The PDK used here is ASAP7 with modified .lib files: the timing, capacitance and power values were changed, while the .lef, .gds and wire RC files are unchanged. All results below are for the modified .lib, and differ from what the original PDK gives.

$ cat src/rtl/wb_pkg.sv
// Shared widths, state encoding and constants for the writeback stage.
package wb_pkg;

   localparam int unsigned DATA_W     = 16;
   localparam int unsigned REG_ADDR_W = 3;

   localparam logic [REG_ADDR_W-1:0] ZERO_REG = '0;

   typedef enum logic [1:0] {
      IDLE     = 2'd0,
      WAIT_MEM = 2'd1,
      COMMIT   = 2'd2
   } wb_state_e;

endpackage

$ cat src/rtl/wb_retire_ctr.sv
// 16-bit wrapping retired-instruction counter with async active-low clear.
module wb_retire_ctr (
   input  logic        clk_i,
   input  logic        rst_ni,
   input  logic        inc_i,
   output logic [15:0] count_o
);

   logic [15:0] count_q;
   logic [15:0] count_d;

   always_comb begin
      count_d = count_q;
      if (inc_i) count_d = count_q + 16'd1;
   end

   always_ff @(posedge clk_i or negedge rst_ni) begin
      if (!rst_ni) count_q <= '0;
      else         count_q <= count_d;
   end

   assign count_o = count_q;

endmodule

$ cat src/rtl/wb_stage.sv
// Writeback stage: selects ALU or load result and issues one registered write.
// Optional decode bypass port enabled by defining WB_FWD_EN.
module wb_stage
   import wb_pkg::*;
(
   input  logic                  CLK,
   input  logic                  RST_N,
   input  logic                  in_valid,
   output logic                  in_ready,
   input  logic                  in_regWrite,
   input  logic [REG_ADDR_W-1:0] in_writeReg,
   input  logic                  in_isLoad,
   input  logic [DATA_W-1:0]     in_aluResult,
   input  logic [DATA_W-1:0]     mem_rdata,
   input  logic                  mem_rvalid,
   output logic                  RegWrite,
   output logic [REG_ADDR_W-1:0] writeReg,
   output logic [DATA_W-1:0]     writeValue,
   output logic                  busy,
   output logic [15:0]           retired,
   output logic                  fwd_valid,
   output logic [REG_ADDR_W-1:0] fwd_reg,
   output logic [DATA_W-1:0]     fwd_value
);

   wb_state_e             state_q, state_d;
   logic [REG_ADDR_W-1:0] wreg_q, wreg_d;
   logic [DATA_W-1:0]     wval_q, wval_d;
   logic                  wen_q, wen_d;
   logic                  accept;

   assign in_ready = (state_q != WAIT_MEM);
   assign accept   = in_valid && in_ready;

   always_comb begin
      state_d = state_q;
      wreg_d  = wreg_q;
      wval_d  = wval_q;
      wen_d   = wen_q;
      case (state_q)
         WAIT_MEM: begin
            if (mem_rvalid) begin
               wval_d  = mem_rdata;
               state_d = COMMIT;
            end
         end
         COMMIT:  state_d = IDLE;
         default: state_d = IDLE;
      endcase
      // accept overrides the COMMIT->IDLE default; r0 suppression decided at latch time
      if (accept) begin
         wreg_d = in_writeReg;
         wen_d  = in_regWrite && (in_writeReg != ZERO_REG);
         if (in_isLoad) begin
            state_d = WAIT_MEM;
         end else begin
            wval_d  = in_aluResult;
            state_d = COMMIT;
         end
      end
   end

   always_ff @(posedge CLK or negedge RST_N) begin
      if (!RST_N) begin
         state_q <= IDLE;
         wreg_q  <= '0;
         wval_q  <= '0;
         wen_q   <= 1'b0;
      end else begin
         state_q <= state_d;
         wreg_q  <= wreg_d;
         wval_q  <= wval_d;
         wen_q   <= wen_d;
      end
   end

   assign RegWrite   = (state_q == COMMIT) && wen_q;
   assign writeReg   = wreg_q;
   assign writeValue = wval_q;
   assign busy       = (state_q == WAIT_MEM);

   wb_retire_ctr u_retire_ctr (
      .clk_i   (CLK),
      .rst_ni  (RST_N),
      .inc_i   (state_q == COMMIT),
      .count_o (retired)
   );

`ifdef WB_FWD_EN
   assign fwd_valid = RegWrite;
   assign fwd_reg   = writeReg;
   assign fwd_value = writeValue;
`else
   assign fwd_valid = 1'b0;
   assign fwd_reg   = '0;
   assign fwd_value = '0;
`endif

endmodule

$ cat config.mk
export PLATFORM = asap7
export DESIGN_NAME = wb_stage
export DESIGN_NICKNAME = d
export VERILOG_FILES = /design/src/rtl/wb_pkg.sv /design/src/rtl/wb_retire_ctr.sv /design/src/rtl/wb_stage.sv
export SDC_FILE = /design/constraint.sdc
export NUM_CORES = 1
export LEC_CHECK = 0
export BUFFER_PORTS_ARGS = -buffer_cell BUFx4_ASAP7_75t_R
export CAP_MARGIN = 10
export CORE_UTILIZATION = 52
export CORNER = TC
export DETAILED_ROUTE_END_ITERATION = 7
export HOLD_SLACK_MARGIN = 8.0
export PLACE_DENSITY = 0.86
export SLEW_MARGIN = 20
export SYNTH_ARGS = -nofsm -noshare
export SYNTH_HDL_FRONTEND = slang
export SYNTH_SLANG_ARGS = --single-unit
export TC_NLDM_LIB_FILES = /design/modified/asap7sc7p5t_AO_RVT_TT_nldm_211120.lib /design/modified/asap7sc7p5t_INVBUF_RVT_TT_nldm_220122.lib /design/modified/asap7sc7p5t_OA_RVT_TT_nldm_211120.lib /design/modified/asap7sc7p5t_SIMPLE_RVT_TT_nldm_211120.lib /design/modified/asap7sc7p5t_SEQ_RVT_TT_nldm_220123.lib
$ cat constraint.sdc
# times in ps, capacitances in fF
create_clock -name CLK -period 700 [get_ports CLK]
set_input_delay 70 -clock CLK [delete_from_list [all_inputs] [get_ports CLK]]
set_output_delay 70 -clock CLK [all_outputs]
set_load 5 [all_outputs]
$ cat asap7_excerpts/config.mk
# From asap7/config.mk (excerpt)
# The design's config.mk overrides what is set with ?=.
export DONT_USE_CELLS          = *x1p*_ASAP7* *xp*_ASAP7*
export DONT_USE_CELLS          += SDF* ICG*
export MIN_ROUTING_LAYER       ?= M2
export MIN_CLK_ROUTING_LAYER   ?= M4
export MAX_ROUTING_LAYER       ?= M7
$ cat asap7_excerpts/tech.lef
# From asap7/lef/asap7_tech_1x_201209.lef (excerpt)
LAYER M1
  TYPE ROUTING ;
  DIRECTION VERTICAL ;
  PITCH 0.036 ;
  WIDTH 0.018 ;
END M1
LAYER M2
  TYPE ROUTING ;
  DIRECTION HORIZONTAL ;
  WIDTH 0.018 ;
  PITCH 0.045 0.036 ;
END M2
LAYER M3
  TYPE ROUTING ;
  DIRECTION VERTICAL ;
  PITCH 0.036 ;
  WIDTH 0.018 ;
END M3
LAYER M4
  TYPE ROUTING ;
  DIRECTION HORIZONTAL ;
  PITCH 0.048 ;
  WIDTH 0.024 ;
END M4
LAYER M5
  TYPE ROUTING ;
  DIRECTION VERTICAL ;
  PITCH 0.048 ;
  WIDTH 0.024 ;
END M5
LAYER M6
  TYPE ROUTING ;
  DIRECTION HORIZONTAL ;
  PITCH 0.064 ;
  WIDTH 0.032 ;
END M6
LAYER M7
  TYPE ROUTING ;
  DIRECTION VERTICAL ;
  PITCH 0.064 ;
  WIDTH 0.032 ;
  TYPE ROUTING ;
  DIRECTION VERTICAL ;
END M7
# From asap7/lef/asap7sc7p5t_28_R_1x_220121a.lef (excerpt)
SITE asap7sc7p5t
  CLASS CORE ;
  SIZE 0.054 BY 0.270 ;
END asap7sc7p5t
$ cat asap7_excerpts/setRC.tcl
# From asap7/setRC.tcl (excerpt)
# Resistance in kohm and capacitance in fF, per um of wire. Final timing uses extracted values instead.
set_layer_rc -layer M2 -resistance 4.62311E-02 -capacitance 1.84542E-01
set_layer_rc -layer M3 -resistance 3.63251E-02 -capacitance 1.53955E-01
set_layer_rc -layer M4 -resistance 2.03083E-02 -capacitance 1.89434E-01
set_layer_rc -layer M5 -resistance 1.93005E-02 -capacitance 1.71593E-01
set_layer_rc -layer M6 -resistance 1.18619E-02 -capacitance 1.76146E-01
set_layer_rc -layer M7 -resistance 1.25311E-02 -capacitance 1.47030E-01
set_wire_rc -signal -resistance 3.23151E-02 -capacitance 1.73323E-01
set_wire_rc -clock -resistance 5.13971E-02 -capacitance 1.44549E-01
$ cat asap7_excerpts/modified/cells.lib
/* modified .lib: these are not the original PDK's values */
/* Excerpt of the modified library that the flow read. Cells: for some kinds of gate, the type with
   the most total area after synthesis of the first run. Some cells of the worst setup path after
   layout of the first run are included. Delay tables are given for some arcs of that path, cut to
   the rows and columns near its slews and loads. Where several tables fit an arc's edges, the
   slowest sets its delay; tables that set no delay on this path are left out. Further tables are
   examples, with their first few index points only. All files have the units and conditions of the
   first. Other cells, attributes and tables are omitted. */
/* /design/modified/asap7sc7p5t_AO_RVT_TT_nldm_211120.lib (modified) */
library (asap7sc7p5t_AO_RVT_TT_nldm_211120) {
  delay_model : table_lookup;
  capacitive_load_unit (1,ff);
  leakage_power_unit : "1pW";
  time_unit : "1ps";
  voltage_unit : "1V";
  nom_voltage : 0.7;
  lu_table_template (delay_template_7x7_x1) {
    variable_1 : input_net_transition;
    variable_2 : total_output_net_capacitance;
  }
  power_lut_template (power_template_7x7_x1) {
    variable_1 : input_transition_time;
    variable_2 : total_output_net_capacitance;
  }
  cell (AO32x1_ASAP7_75t_R) {
    area : 0.11664;
    leakage_power () {
      value : 66.6109;
    }
    pin (Y) {
      direction : output;
      function : "(A1 * A2 * A3) + (B1 * B2)";
      timing () {
        related_pin : "A1";
        timing_sense : positive_unate;
        timing_type : combinational;
        cell_rise (delay_template_7x7_x1) {
          index_1 ("5, 10, 20");
          index_2 ("0.72, 1.44, 2.88");
          values ( \
            "37.0987, 43.2516, 54.032", \
            "39.2668, 45.5097, 56.2861", \
            "44.4105, 50.6368, 61.4125" \
          );
        }
      }
      internal_power () {
        related_pin : "B2";
        when : "(!A1 * !A2 * !A3 * B1)";
        rise_power (power_template_7x7_x1) {
          index_1 ("5, 10");
          index_2 ("0.72, 1.44, 2.88");
          values ( \
            "0.116088, 0.120299, 0.124637", \
            "0.113236, 0.117398, 0.121846" \
          );
        }
      }
    }
    pin (A1) {
      direction : input;
      capacitance : 0.587807;
      rise_capacitance : 0.583258;
      fall_capacitance : 0.587807;
    }
    pin (A2) {
      direction : input;
      capacitance : 0.48774;
      rise_capacitance : 0.48774;
      fall_capacitance : 0.483423;
    }
    pin (A3) {
      direction : input;
      capacitance : 0.544433;
      rise_capacitance : 0.544433;
      fall_capacitance : 0.53943;
    }
    pin (B1) {
      direction : input;
      capacitance : 0.51837;
      rise_capacitance : 0.51837;
      fall_capacitance : 0.518353;
    }
    pin (B2) {
      direction : input;
      capacitance : 0.469326;
      rise_capacitance : 0.469326;
      fall_capacitance : 0.462705;
    }
  }
}
/* /design/modified/asap7sc7p5t_INVBUF_RVT_TT_nldm_220122.lib (modified) */
library (asap7sc7p5t_INVBUF_RVT_TT_nldm_211120) {
  lu_table_template (delay_template_7x7_x1) {
    variable_1 : input_net_transition;
    variable_2 : total_output_net_capacitance;
  }
  power_lut_template (power_template_7x7_x1) {
    variable_1 : input_transition_time;
    variable_2 : total_output_net_capacitance;
  }
  cell (BUFx2_ASAP7_75t_R) {
    area : 0.0729;
    leakage_power () {
      value : 70.9415;
    }
    pin (Y) {
      direction : output;
      function : "A";
      timing () {
        related_pin : "A";
        timing_sense : positive_unate;
        timing_type : combinational;
        cell_rise (delay_template_7x7_x1) {
          index_1 ("5, 10");
          index_2 ("1.44, 2.88, 5.76");
          values ( \
            "22.795, 27.258, 35.3002", \
            "25.1878, 29.557, 37.7466" \
          );
        }
      }
      internal_power () {
        related_pin : "A";
        rise_power (power_template_7x7_x1) {
          index_1 ("5, 10");
          index_2 ("1.44, 2.88");
          values ( \
            "0.198124, 0.207599", \
            "0.193969, 0.202657" \
          );
        }
      }
    }
    pin (A) {
      direction : input;
      capacitance : 0.544965;
      rise_capacitance : 0.544965;
      fall_capacitance : 0.544915;
    }
  }
  cell (INVx1_ASAP7_75t_R) {
    area : 0.04374;
    leakage_power () {
      value : 39.9039;
    }
    pin (Y) {
      direction : output;
      function : "!A";
    }
    pin (A) {
      direction : input;
      capacitance : 0.68812;
      rise_capacitance : 0.68812;
      fall_capacitance : 0.687808;
    }
  }
  cell (INVx2_ASAP7_75t_R) {
    area : 0.05832;
    pin (Y) {
      direction : output;
      function : "!A";
      timing () {
        related_pin : "A";
        timing_sense : negative_unate;
        timing_type : combinational;
        cell_fall (delay_template_7x7_x1) {
          index_1 ("80, 160, 320");
          index_2 ("1.44, 2.88, 5.76");
          values ( \
            "17.7546, 24.7386, 35.2517", \
            "22.8883, 32.5483, 46.8807", \
            "28.8968, 42.0477, 62.193" \
          );
        }
      }
    }
    pin (A) {
      direction : input;
      capacitance : 1.32402;
      rise_capacitance : 1.32402;
      fall_capacitance : 1.32269;
    }
  }
}
/* /design/modified/asap7sc7p5t_OA_RVT_TT_nldm_211120.lib (modified) */
library (asap7sc7p5t_OA_RVT_TT_nldm_211120) {
  lu_table_template (delay_template_7x7_x1) {
    variable_1 : input_net_transition;
    variable_2 : total_output_net_capacitance;
  }
  cell (OAI21x1_ASAP7_75t_R) {
    area : 0.11664;
    leakage_power () {
      value : 85.4519;
    }
    pin (Y) {
      direction : output;
      function : "(!A1 * !A2) + (!B)";
      timing () {
        related_pin : "A1";
        timing_sense : negative_unate;
        timing_type : combinational;
        cell_rise (delay_template_7x7_x1) {
          index_1 ("5, 10, 20");
          index_2 ("0.72, 1.44");
          values ( \
            "17.0471, 21.7493", \
            "19.5502, 24.2995", \
            "24.7421, 29.7379" \
          );
        }
      }
    }
    pin (A1) {
      direction : input;
      capacitance : 1.49062;
      rise_capacitance : 1.49062;
      fall_capacitance : 1.47005;
    }
    pin (A2) {
      direction : input;
      capacitance : 1.27635;
      rise_capacitance : 1.27635;
      fall_capacitance : 1.27625;
    }
    pin (B) {
      direction : input;
      capacitance : 1.67592;
      rise_capacitance : 1.67306;
      fall_capacitance : 1.67592;
    }
  }
}
/* /design/modified/asap7sc7p5t_SIMPLE_RVT_TT_nldm_211120.lib (modified) */
library (asap7sc7p5t_SIMPLE_RVT_TT_nldm_211120) {
  lu_table_template (delay_template_7x7_x1) {
    variable_1 : input_net_transition;
    variable_2 : total_output_net_capacitance;
  }
  cell (AND2x2_ASAP7_75t_R) {
    area : 0.08748;
    leakage_power () {
      value : 83.8802;
    }
    pin (Y) {
      direction : output;
      function : "(A * B)";
      timing () {
        related_pin : "A";
        timing_sense : positive_unate;
        timing_type : combinational;
        cell_rise (delay_template_7x7_x1) {
          index_1 ("5, 10, 20");
          index_2 ("1.44, 2.88, 5.76");
          values ( \
            "37.281, 44.1556, 56.0996", \
            "39.6049, 46.4588, 58.4487", \
            "44.034, 50.8761, 62.8355" \
          );
        }
      }
    }
    pin (A) {
      direction : input;
      capacitance : 0.546158;
      rise_capacitance : 0.546158;
      fall_capacitance : 0.531216;
    }
    pin (B) {
      direction : input;
      capacitance : 0.594744;
      rise_capacitance : 0.594408;
      fall_capacitance : 0.594744;
    }
  }
  cell (NAND2x1_ASAP7_75t_R) {
    area : 0.08748;
    leakage_power () {
      value : 70.2513;
    }
    pin (Y) {
      direction : output;
      function : "(!A) + (!B)";
      timing () {
        related_pin : "A";
        timing_sense : negative_unate;
        timing_type : combinational;
        cell_rise (delay_template_7x7_x1) {
          index_1 ("5, 10, 20");
          index_2 ("0.72, 1.44, 2.88");
          values ( \
            "14.5279, 18.6778, 26.7719", \
            "16.9295, 21.2156, 29.2827", \
            "22.051, 26.2563, 34.4233" \
          );
        }
      }
    }
    pin (A) {
      direction : input;
      capacitance : 1.11891;
      rise_capacitance : 1.11891;
      fall_capacitance : 1.07799;
    }
    pin (B) {
      direction : input;
      capacitance : 1.11907;
      rise_capacitance : 1.11739;
      fall_capacitance : 1.11907;
    }
  }
  cell (NOR2x1_ASAP7_75t_R) {
    area : 0.08748;
    leakage_power () {
      value : 65.6502;
    }
    pin (Y) {
      direction : output;
      function : "(!A * !B)";
      timing () {
        related_pin : "A";
        timing_sense : negative_unate;
        timing_type : combinational;
        cell_rise (delay_template_7x7_x1) {
          index_1 ("5, 10, 20");
          index_2 ("0.72, 1.44, 2.88");
          values ( \
            "17.9476, 23.3731, 34.0614", \
            "20.8552, 26.3235, 37.0674", \
            "25.4717, 31.5566, 42.3581" \
          );
        }
      }
    }
    pin (A) {
      direction : input;
      capacitance : 1.13154;
      rise_capacitance : 1.08903;
      fall_capacitance : 1.13154;
    }
    pin (B) {
      direction : input;
      capacitance : 1.14941;
      rise_capacitance : 1.14941;
      fall_capacitance : 1.14662;
    }
  }
  cell (OR3x1_ASAP7_75t_R) {
    area : 0.08748;
    leakage_power () {
      value : 39.5146;
    }
    pin (Y) {
      direction : output;
      function : "(A) + (B) + (C)";
    }
    pin (A) {
      direction : input;
      capacitance : 0.768962;
      rise_capacitance : 0.768962;
      fall_capacitance : 0.766236;
    }
    pin (B) {
      direction : input;
      capacitance : 0.718981;
      rise_capacitance : 0.704266;
      fall_capacitance : 0.718981;
    }
    pin (C) {
      direction : input;
      capacitance : 0.719352;
      rise_capacitance : 0.703265;
      fall_capacitance : 0.719352;
    }
  }
  cell (OR5x1_ASAP7_75t_R) {
    area : 0.11664;
    pin (Y) {
      direction : output;
      function : "(A) + (B) + (C) + (D) + (E)";
      timing () {
        related_pin : "B";
        timing_sense : positive_unate;
        timing_type : combinational;
        cell_fall (delay_template_7x7_x1) {
          index_1 ("80, 160");
          index_2 ("0.72, 1.44");
          values ( \
            "88.3803, 95.8202", \
            "106.69, 114.406" \
          );
        }
      }
    }
    pin (A) {
      direction : input;
      capacitance : 0.671659;
      rise_capacitance : 0.671659;
      fall_capacitance : 0.669886;
    }
    pin (B) {
      direction : input;
      capacitance : 0.610567;
      rise_capacitance : 0.595603;
      fall_capacitance : 0.610567;
    }
    pin (C) {
      direction : input;
      capacitance : 0.608408;
      rise_capacitance : 0.593014;
      fall_capacitance : 0.608408;
    }
    pin (D) {
      direction : input;
      capacitance : 0.609227;
      rise_capacitance : 0.594153;
      fall_capacitance : 0.609227;
    }
    pin (E) {
      direction : input;
      capacitance : 0.657727;
      rise_capacitance : 0.641562;
      fall_capacitance : 0.657727;
    }
  }
  cell (TIEHIx1_ASAP7_75t_R) {
    area : 0.04374;
    leakage_power () {
      value : 0.517331;
    }
    pin (H) {
      direction : output;
      function : "1";
    }
  }
  cell (XNOR2x2_ASAP7_75t_R) {
    area : 0.16038;
    leakage_power () {
      value : 158.48;
    }
    pin (Y) {
      direction : output;
      function : "(A * B) + (!A * !B)";
      timing () {
        related_pin : "B";
        timing_sense : negative_unate;
        timing_type : combinational;
        when : "!A";
        cell_rise (delay_template_7x7_x1) {
          index_1 ("20, 40");
          index_2 ("1.44, 2.88, 5.76");
          values ( \
            "62.1722, 68.4521, 79.8697", \
            "71.5711, 77.8453, 89.2582" \
          );
        }
      }
    }
    pin (A) {
      direction : input;
      capacitance : 1.21582;
      rise_capacitance : 1.21049;
      fall_capacitance : 1.21582;
    }
    pin (B) {
      direction : input;
      capacitance : 1.17544;
      rise_capacitance : 1.17544;
      fall_capacitance : 1.04471;
    }
  }
}
/* /design/modified/asap7sc7p5t_SEQ_RVT_TT_nldm_220123.lib (modified) */
library (asap7sc7p5t_SEQ_RVT_TT_nldm_220123) {
  lu_table_template (delay_template_7x7) {
    variable_1 : input_net_transition;
    variable_2 : total_output_net_capacitance;
  }
  power_lut_template (passive_power_template_7x1) {
    variable_1 : input_transition_time;
  }
  cell (DFFASRHQNx1_ASAP7_75t_R) {
    area : 0.37908;
    leakage_power () {
      value : 109.651;
    }
    pin (QN) {
      direction : output;
      function : "IQN";
      timing () {
        related_pin : "CLK";
        timing_sense : non_unate;
        timing_type : rising_edge;
        cell_rise (delay_template_7x7) {
          index_1 ("40, 80, 160");
          index_2 ("2.88, 5.76");
          values ( \
            "105.179, 124.787", \
            "116.163, 135.772", \
            "131.084, 150.695" \
          );
        }
      }
    }
    pin (CLK) {
      direction : input;
      capacitance : 0.624914;
      rise_capacitance : 0.624914;
      fall_capacitance : 0.62248;
      internal_power () {
        when : "(!D * !RESETN * !SETN * !QN)";
        rise_power (passive_power_template_7x1) {
          index_1 ("5, 10");
          values ( \
            "0.360469, 0.356546" \
          );
        }
      }
    }
    pin (D) {
      direction : input;
      capacitance : 0.758267;
      rise_capacitance : 0.758267;
      fall_capacitance : 0.754319;
    }
    pin (RESETN) {
      direction : input;
      capacitance : 0.998717;
      rise_capacitance : 0.998717;
      fall_capacitance : 0.995387;
    }
    pin (SETN) {
      direction : input;
      capacitance : 1.45726;
      rise_capacitance : 1.45427;
      fall_capacitance : 1.45726;
    }
    ff (IQN,IQNN) {
      clear : "!SETN";
      clocked_on : "CLK";
      next_state : "!D";
      preset : "!RESETN";
    }
  }
}
(results with the modified .lib)
**The excerpt's cells in the synthesized netlist of the first run**

Instances and area:

| library cell | count | total area (sq um) |
|---|---|---|
| DFFASRHQNx1 | 38 | 14.405 |
| BUFx2 | 25 | 1.822 |
| AO32x1 | 15 | 1.750 |
| INVx1 | 40 | 1.750 |
| XNOR2x2 | 7 | 1.123 |
| OR3x1 | 7 | 0.612 |
| OR5x1 | 4 | 0.467 |
| AND2x2 | 5 | 0.437 |
| NOR2x1 | 4 | 0.350 |
| OAI21x1 | 3 | 0.350 |
| NAND2x1 | 3 | 0.262 |
| INVx2 | 1 | 0.058 |
| TIEHIx1 | 1 | 0.044 |
| other types (12) | 41 | 4.520 |
| total | 194 | 27.950 |

**Worst setup path after layout of the first run, arc by arc**

Extracted parasitics: loads include the wires, and delays are computed at the effective capacitance, not at the whole load.

- Path type: reg2reg
- Clock arrival at the launching flip-flop: 74.0 ps

Arcs:

| library cell | timing arc | transitions | input wire delay (ps) | slew at the input (ps) | output load (fF) | cell delay (ps) | arrival at the output (ps) |
|---|---|---|---|---|---|---|---|
| DFFASRHQNx1 | CLK to QN | rise to rise | 0.0 | 49.5 | 5.04 | 122.3 | 196.3 |
| INVx2 | A to Y | rise to fall | 0.3 | 82.4 | 2.96 | 25.2 | 221.8 |
| OR5x1 | A to Y | fall to fall | 0.2 | 29.6 | 12.54 | 141.4 | 363.3 |
| OR5x1 | B to Y | fall to fall | 2.7 | 158.9 | 1.24 | 111.9 | 477.9 |
| XNOR2x2 | B to Y | fall to rise | 0.1 | 35.8 | 1.03 | 67.8 | 545.8 |

- Data arrival time: 545.9 ps
- Required time: 750.1 ps
- Path slack: 204.2 ps

(results with the modified .lib)
==> results of run 1 <==
[metrics by stage]
stage               util (%)  setup WS, ps
finish                  75.5           204
global route            75.5           183
CTS                     75.2           196
detailed placement      73.9           204
global placement        73.9           208
floorplan                  -           291
[sequential cells by signal, indices dropped and copies added, names as in the netlist]
name                  cells
writeValue               16
wen_q                     1
u_retire_ctr.count_o     16
state_q                   2
writeReg                  3
[layout by cell type, fill, tap and decap left out]
cell type	instances
BUFx10	1
OR5x1	4
OA31x2	1
XNOR2x2	7
OA211x2	1
NOR2x1	4
OR3x1	7
OA21x2	3
AO21x1	16
BUFx2	6
AND3x1	1
TIELOx1	20
INVx2	1
AOI21x1	3
OAI21x1	3
BUFx3	2
BUFx4	78
NAND2x1	3
INVx1	40
OR4x1	6
XNOR2x1	6
DFFASRHQNx1	38
AND3x2	1
TIEHIx1	38
AO32x1	15
AND2x2	5
[layer usage]
layer,vias to the layer above,GRT usage (%)
M1,783,-
M2,1046,16.0
M3,185,15.2
M4,52,6.66
M5,0,4.50
M6,0,0
M7,-,0
[area by class of cell]
| class | instances | area share, % |
|---|---|---|
| sequential | 38 | 37.3 |
| clock buffer | 6 | 1.47 |
| timing repair buffer | 81 | 21.2 |
| tap | 52 | 3.92 |
| inverter | 41 | 4.68 |
| multi-input combinational | 86 | 24.8 |
| tie | 58 | 6.57 |
[worst max-delay path, stage by stage (launching register included)]
cell	delay, ps
DFFASRHQNx1	122
INVx2	25
OR5x1	141
OR5x1	112
XNOR2x2	68
[final timing paths]
check	to	cells past startpoint	slack, ps
max reg2reg	u_retire_ctr.count_o[15]$_DFFE_PN0P_	4	204
min reg2reg	wen_q$_DFFE_PN0P_	1	93
max	u_retire_ctr.count_o[15]$_DFFE_PN0P_	4	204
min in group CLK	writeReg[2]$_DFFE_PN0P_	2	33
max in group asynchronous	writeValue[10]$_DFF_PN0_	2	629
min	u_retire_ctr.count_o[4]$_DFFE_PN0P_	2	28
[cells by family (layout without fill, tap and decap cells)]
| group | after synthesis | count (layout) | share of synthesized area [%] |
|---|---|---|---|
| xor gates and xnor gates | 13 | 13 | 7.77 |
| DFF | 38 | 38 | 51.5 |
| and+or+nand+nor | 31 | 31 | 10.5 |
| other | 2 | 58 | 0.313 |
| buffers and inverters | 68 | 128 | 13.8 |
| AOI/OAI and AO/OA | 42 | 42 | 16.1 |
[power by group through the flow]
stage / registers [W] / logic, W / clock network, W
2_1_floorplan: 0.000123 / 0.0000985 / 0
3_3_place_gp: 0.000124 / 0.000145 / 0
3_5_place_dp: 0.000125 / 0.000146 / 0
4_1_cts: 0.000122 / 0.000146 / 0.0000394
5_1_grt: 0.000123 / 0.000152 / 0.0000410
6_report: 0.000122 / 0.000147 / 0.0000389
[repair_timing]
action                                  in CTS  in global routing
endpoints found under the hold margin       26                  0
endpoints found under the setup margin       0                  0
setup buffers                                0                  0
hold buffers                                 1                  0
==> metrics.txt, run 1 <==
maximum vdd drop 2.00 mV; I/O pins 99; Final Instance Area 38.6 µm²; worst relative slew slack 40.4%; clk buf depth 2; # DRC 0; Net Sw Frac 37.6%; Congestion Overflow GR 0; post-synthesis cell count 194; clk slew on worst S/H paths 52 ps; internal power 0.000192 W; Starting Density 54.6%; initial drt markers 50; highest metal layer with signal wires M5; largest area contributor in the netlist DFFASRHQNx1; top cells by count, synth INVx1, DFFASRHQNx1, BUFx2, AO21x1, AO32x1; Post-Synthesis Mean Instance Area 0.144 µm²; M2 wire length 170 µm; DRT Pass-1 Iters 3; Die Area 87.1 µm²; core area 51.2 µm²; M4 wire length 104 µm; Max Clk Rate 2.02 GHz; Pins Over Slew Limit 0; final std cells w/o fill 362; max cap viols 0; Via Count 2066; ys flop type DFFASRHQNx1; startpoint types register; Die H 9.33 µm; Site Rows 26; most numerous cell in the Yosys netlist INVx1; final worst-path cycle share 70.8%; vias in the first global route 2072; Root Buffer BUFx2; worst-path fanout max 13; Comb pwr share 47.7%; worst skew pair latency 75 ps; IO buf count 78; hold slack 27.7 ps; Reg-to-Reg Start state_q[0]$_DFFE_PN0P_; clk sinks 38; wire length on M3 247 µm; P_sw 0.000116 W; Slew @ Worst Pin 191 ps; n_diodes 0; sequential group share of total power 39.6%; gr usage total 8.47%; largest net degree at the start of global routing 39; crit path from state_q[0]$_DFFE_PN0P_; cts repair resizes 0; top-area cell type share of the netlist area 51.5%; pwr dens 7960 mW/mm²; RSZ-0062 raised after global routing no; H-tree depth 2; class of the worst hold path in2async; CTS tree built; final setup fails 0; Synth Warn # 1; Yosys reg bits 38; ANT nets after route 0; DP Wirelength 456 µm; Die Wd 9.33 µm; CP required 750 ps; Register Area 14.4 µm²; fin crit period 496 ps; Routed wire per std cell 1.57 µm; asr flop ratio synth 100%; placed cells 353; total CTS buffers 5; total wire length 568 µm; Worst Setup Path Type reg2reg; fill count 272; Area contributors post-synth DFFASRHQNx1, BUFx2, INVx1, AO32x1, AO21x1; total power 0.000307 W; Final Skew 6.19 ps; outcome finished clean; Clk pwr share 12.6%; RePlAce Congestion 0.530; Post-Place Cell Area 37.8 µm²; CP Capture Type register; Arr. time, crit path 546 ps; area of the multi-input gates 9.59 µm²; post-route setup TNS 0 ps; post-synthesis sequential area ratio 51.5%; Leak 14.7 nW; Yosys cell types 25; global-route wire length before repair 939 µm; Fin. Hold Viols 0; vias per inst 5.71; layout net count 352; area delta synth->final 38.2%; share of post-route cells with drive strength above 1 34.2%; synthesized area 28.0 µm²
Note: power is estimated with default switching activity, not from simulation.
==> inputs of run 2 (changes only) <==
Settings changed: CORE_UTILIZATION 52 to 48, PLACE_DENSITY 0.86 to 0.81.
Clock period 700 ps to 517 ps, I/O delays scaled along.
(results with the modified .lib)
==> metrics.txt, run 2 (same netlist as run 1, synthesis figures left out) <==
Net Sw Frac 37.9%; Post-Place Worst Slack 85.4 ps; clk buf depth 2; H-tree depth 2; Reg-to-Reg Start u_retire_ctr.count_o[3]$_DFFE_PN0P_; CP Capture Type register; Routed wire per std cell 1.62 µm; RePlAce Congestion 0.517; internal power 0.000257 W; layout net count 354; Starting Density 50.7%; largest net degree at the start of global routing 39; Site Rows 27; final core occ 70.5%; pwr dens 10700 mW/mm²; fin crit period 437 ps; CP required 566 ps; Arr. time, crit path 485 ps; Congestion Overflow GR 0; CTS tree built; global-route wire length before repair 950 µm; RSZ-0062 raised after global routing no; Final Skew 6.50 ps; Max Clk Rate 2.29 GHz; placed cells 359; clk sinks 38; Worst Setup Path Type reg2reg; Leak 14.8 nW; cts repair resizes 0; I/O pins 99; ANT nets after route 0; n_diodes 0; DRT Pass-1 Iters 3; Clk pwr share 11.9%; reg2reg path depth 3; final worst-path cycle share 84.4%; Die Wd 9.63 µm; share of post-route cells with drive strength above 1 34.8%; # DRC 0; Via Count 2127; commonest cells after routing, fill and taps aside BUFx4, INVx1, DFFASRHQNx1, TIEHIx1, TIELOx1; final std cells w/o fill 367; worst relative slew slack 51.2%; total CTS buffers 5; worst skew pair latency 74 ps; max cap viols 0; CTS Hold Buffers Added 1; P_sw 0.000157 W; gr usage total 8.23%; Comb pwr share 48.6%; IO buf count 78; Slew @ Worst Pin 156 ps; post-layout worst setup margin 80.4 ps; vias per inst 5.80; total wire length 593 µm; core area 55.1 µm²; Die Area 92.7 µm²; Pins Over Slew Limit 0; area delta synth->final 39.0%; DP Wirelength 478 µm; commonest non-fill, non-tap cell in the layout BUFx4; outcome finished clean; worst-path fanout max 9; total setup buffers inserted after CTS 0; hold slack 8.92 ps; Die H 9.63 µm; sequential group share of total power 39.5%; Reg2Reg Setup Slack 80 ps; Fin. Hold Viols 0; maximum vdd drop 2.48 mV; vias in the first global route 2074; startpoint types register; clk slew on worst S/H paths 52 ps; class of the worst hold path in2async; final setup fails 0; initial drt markers 31; reg2reg end u_retire_ctr.count_o[15]$_DFFE_PN0P_; post-route setup TNS 0 ps; Root Buffer BUFx2
[run 2: power by group through the flow]
stage          combinational (W)  sequential [W]  clock (W)
2_1_floorplan           0.000133        0.000167          0
6_report                0.000201        0.000164  0.0000494
5_1_grt                 0.000208        0.000165  0.0000524
3_3_place_gp            0.000201        0.000167          0
3_5_place_dp            0.000202        0.000168          0
4_1_cts                 0.000202        0.000164  0.0000501
[run 2: layout make-up]
type                    count  area (µm²)
repair buffers             83        8.38
tie cells                  58        2.54
multi-input cells          86        9.59
fillers                   295        16.3
well taps                  54        1.57
inverters                  41        1.81
flip-flops and latches     38        14.4
clock buffers               7       0.539
[run 2: metrics by stage]
step	area (µm²)	total power (W)
2_1_floorplan	30.4	0.000300
3_3_place_gp	38.2	0.000368
3_5_place_dp	38.2	0.000369
4_1_cts	38.8	0.000416
5_1_grt	38.8	0.000426
6_report	38.8	0.000414
[run 2: per-layer routing]
layer	GRT usage [%]	wire length, µm	vias to the layer above
M1	-	-	788
M2	16.5	178	1078
M3	14.9	264	178
M4	3.67	71	83
M5	5.91	79	0
M6	0	0	0
M7	0	0	-
[run 2: how the worst max path moves through the flow]
stage	start	end	slack [ps]
2_1_floorplan	u_retire_ctr.count_o[4]$_DFFE_PN0P_	u_retire_ctr.count_o[10]$_DFFE_PN0P_	108
3_3_place_gp	u_retire_ctr.count_o[4]$_DFFE_PN0P_	u_retire_ctr.count_o[15]$_DFFE_PN0P_	93
3_5_place_dp	u_retire_ctr.count_o[4]$_DFFE_PN0P_	u_retire_ctr.count_o[13]$_DFFE_PN0P_	85
4_1_cts	u_retire_ctr.count_o[3]$_DFFE_PN0P_	u_retire_ctr.count_o[15]$_DFFE_PN0P_	80
5_1_grt	state_q[1]$_DFFE_PN0P_	u_retire_ctr.count_o[6]$_DFFE_PN0P_	70
6_report	u_retire_ctr.count_o[3]$_DFFE_PN0P_	u_retire_ctr.count_o[15]$_DFFE_PN0P_	80
[run 2: critical path, stage by stage, from the launching register on]
cell	delay (ps)
DFFASRHQNx1	123
OR4x1	123
OR5x1	99
XNOR2x2	66
==> inputs of run 3 (changes only) <==
Settings changed: ABC_AREA set to 1, CORE_UTILIZATION 48 to 47, PLACE_DENSITY 0.81 to 0.78.
Clock period 517 ps to 350 ps, I/O delays scaled along.
(results with the modified .lib)
==> metrics.txt, run 3 <==
worst-path fanout max 5; CTS tree built; crit path buf inv count 3; Final Instance Area 58.2 µm²; Via Count 2930; clk buf depth 2; final worst-path cycle share 112%; commonest non-fill, non-tap cell in the layout INVx1; share of post-route cells with drive strength above 1 44.8%; post-synthesis simple-gate area fraction 34.6%; pwr dens 13800 mW/mm²; Die H 11.0 µm; Reg2Reg Setup Slack -43 ps; Crit path max-delay family flip-flops; area delta synth->final 53.1%; CP max-delay cell DFFASRHQNx1; global-route wire length before repair 1.26 mm; Worst Setup Path Type reg2reg; Post-Place Cell Area 53.0 µm²; H-tree depth 2; Max Clk Rate 2.55 GHz; Final Skew 8.43 ps; initial drt markers 52; Congestion Overflow GR 0; commonest cells after routing, fill and taps aside INVx1, BUFx4, BUFx3; RePlAce Congestion 0.572; ys flop type DFFASRHQNx1; DRT Pass-1 Iters 3; Area contributors post-synth DFFASRHQNx1, INVx1, NAND2x1, NOR2x1, NAND2x2; worst skew pair latency 78 ps; post-synthesis sequential area ratio 37.9%; class of the worst hold path in2reg; Pins Over Slew Limit 0; M4 wire length 95 µm; post-layout worst setup margin -42.8 ps; Fin. Hold Viols 0; Slew @ Worst Pin 103 ps; Root Buffer BUFx2; n_diodes 0; post-synthesis cell count 323; clk sinks 38; largest net degree at the start of global routing 39; placed cells 541; XOR/XNOR Fraction of Synth Area 2.95%; final core occ 72.9%; Routed wire per std cell 1.30 µm; most numerous cell in the Yosys netlist INVx1; IO buf count 78; final std cells w/o fill 584; Cell Chain, Critical Path BUFx3 > OA21x2 > NAND2x2 > INVx3 > NOR2x2 > BUFx6f > NAND2x2 > NAND2x2; Leak 28.9 nW; Critical Path Most Common Cell NAND2x2; synthesized area 38.1 µm²; adder-cell area share of the yosys netlist 0%; combinational family with the most area after synthesis simple AND/OR/NAND/NOR gates; startpoint types register; CP Capture Type register; Starting Density 47.6%; top cells by count, synth INVx1, NAND2x1, DFFASRHQNx1, NOR2x1, AO21x1; vias per inst 5.02; worst relative slew slack 67.8%; Yosys cell types 23; outcome complete, but fails checks; total CTS buffers 5; clk slew on worst S/H paths 61 ps; Die Wd 11.0 µm; Post-Synthesis Mean Instance Area 0.118 µm²; DP Wirelength 604 µm; Die Area 121 µm²; top-area cell type share of the netlist area 37.9%; RSZ-0062 raised after global routing yes; asr flop ratio synth 100%; Yosys reg bits 38; slowest stage delay, CP 115 ps; largest area contributor in the netlist DFFASRHQNx1; I/O pins 99; layout net count 558; vias in the first global route 2990; # DRC 0; Synth Warn # 1; Compound-Gate Fraction of Synth Area 7.05%; fin crit period 393 ps; final setup fails 35; ANT nets after route 0; Post-Place Worst Slack -36.0 ps; hold slack 12.2 ps; Site Rows 33; M2 wire length 233 µm; maximum vdd drop 4.26 mV; total wire length 758 µm; failing checks setup timing; gr usage total 7.94%; CP required 404 ps; Arr. time, crit path 447 ps; wire length on M3 395 µm; max cap viols 0; core area 79.9 µm²
[run 3: cell count changes in the layout (fill, tap and decap cells not counted), sizes merged, moves of 3 or more]
cell	delta
BUF	+71
NAND2	+63
INV	+62
NOR2	+34
AO32	-15
NAND3	+15
XNOR2	-13
AO21	+7
XOR2	+7
OR4	-6
OR3	-5
AND2	-4
OR5	-4
AOI21	-3
[run 3: path summary, 6_finish.rpt]
check	startpoint	endpoint	depth (start not counted)
max	state_q[0]$_DFFE_PN0P_	writeValue[14]$_DFF_PN0_	8
min	in_isLoad	state_q[0]$_DFFE_PN0P_	4
max reg2reg	state_q[0]$_DFFE_PN0P_	writeValue[14]$_DFF_PN0_	8
min reg2reg	writeValue[1]$_DFF_PN0_	writeValue[1]$_DFF_PN0_	3
max in group asynchronous	RST_N	u_retire_ctr.count_o[3]$_DFFE_PN0P_	4
min in group asynchronous	RST_N	u_retire_ctr.count_o[14]$_DFFE_PN0P_	4
[run 3: kinds of logic after synthesis]
logic type | count (synthesis)
AO/OA/AOI/OAI | 29
AND/OR/NAND/NOR | 122
buffers and inverters | 125
XOR/XNOR | 7
other | 2
flip-flops | 38
[run 3: per-stage QoR]
| stage | power [W] | TNS, ps |
|---|---|---|
| 4_1_cts | 0.000790 | -1016 |
| 5_1_grt | 0.000831 | -1521 |
| 3_5_place_dp | 0.000680 | -456 |
| 3_3_place_gp | 0.000676 | -320 |
| 6_report | 0.000805 | -1040 |
| 2_1_floorplan | 0.000538 | -1566 |
[run 3: area by class of cell]
type | count | area (µm²)
Multi-Input combinational cell | 158 | 18.2
Sequential cell | 38 | 14.4
Tie cell | 58 | 2.54
Inverter | 101 | 4.78
Clock buffer | 6 | 0.452
Timing Repair Buffer | 155 | 15.8
Tap cell | 66 | 1.92
Fill cell | 397 | 21.6
Clock inverter | 2 | 0.190
[run 3: power breakdown]
part | switching (W) | total, W | internal, W
clock | 0.0000546 | 0.0000808 | 0.0000262
combinational | 0.000253 | 0.000487 | 0.000234
sequential | 0.0000223 | 0.000237 | 0.000215
[run 3: layer usage]
layer | global-route usage [%] | part of all wire [%] | up-vias
M7 | 0 | 0 | -
M6 | 0 | 0 | 0
M5 | 2.68 | 4.5 | 0
M4 | 4.86 | 13 | 55
M3 | 17.1 | 52 | 177
M2 | 14.1 | 31 | 1484
M1 | - | - | 1214
[run 3: timing repair]
action	CTS	global route
setup buffers	7	5
hold buffers	13	9
endpoints found under the setup margin	34	40
endpoints found under the hold margin	48	9
gates cloned	2	0
pin swaps	28	8
[run 3: worst reg2reg max path, stage delays in order (launching register included)]
cell,delay [ps]
DFFASRHQNx1,115
BUFx3,44
OA21x2,52
NAND2x2,25
INVx3,14
NOR2x2,35
BUFx6f,44
NAND2x2,21
NAND2x2,18
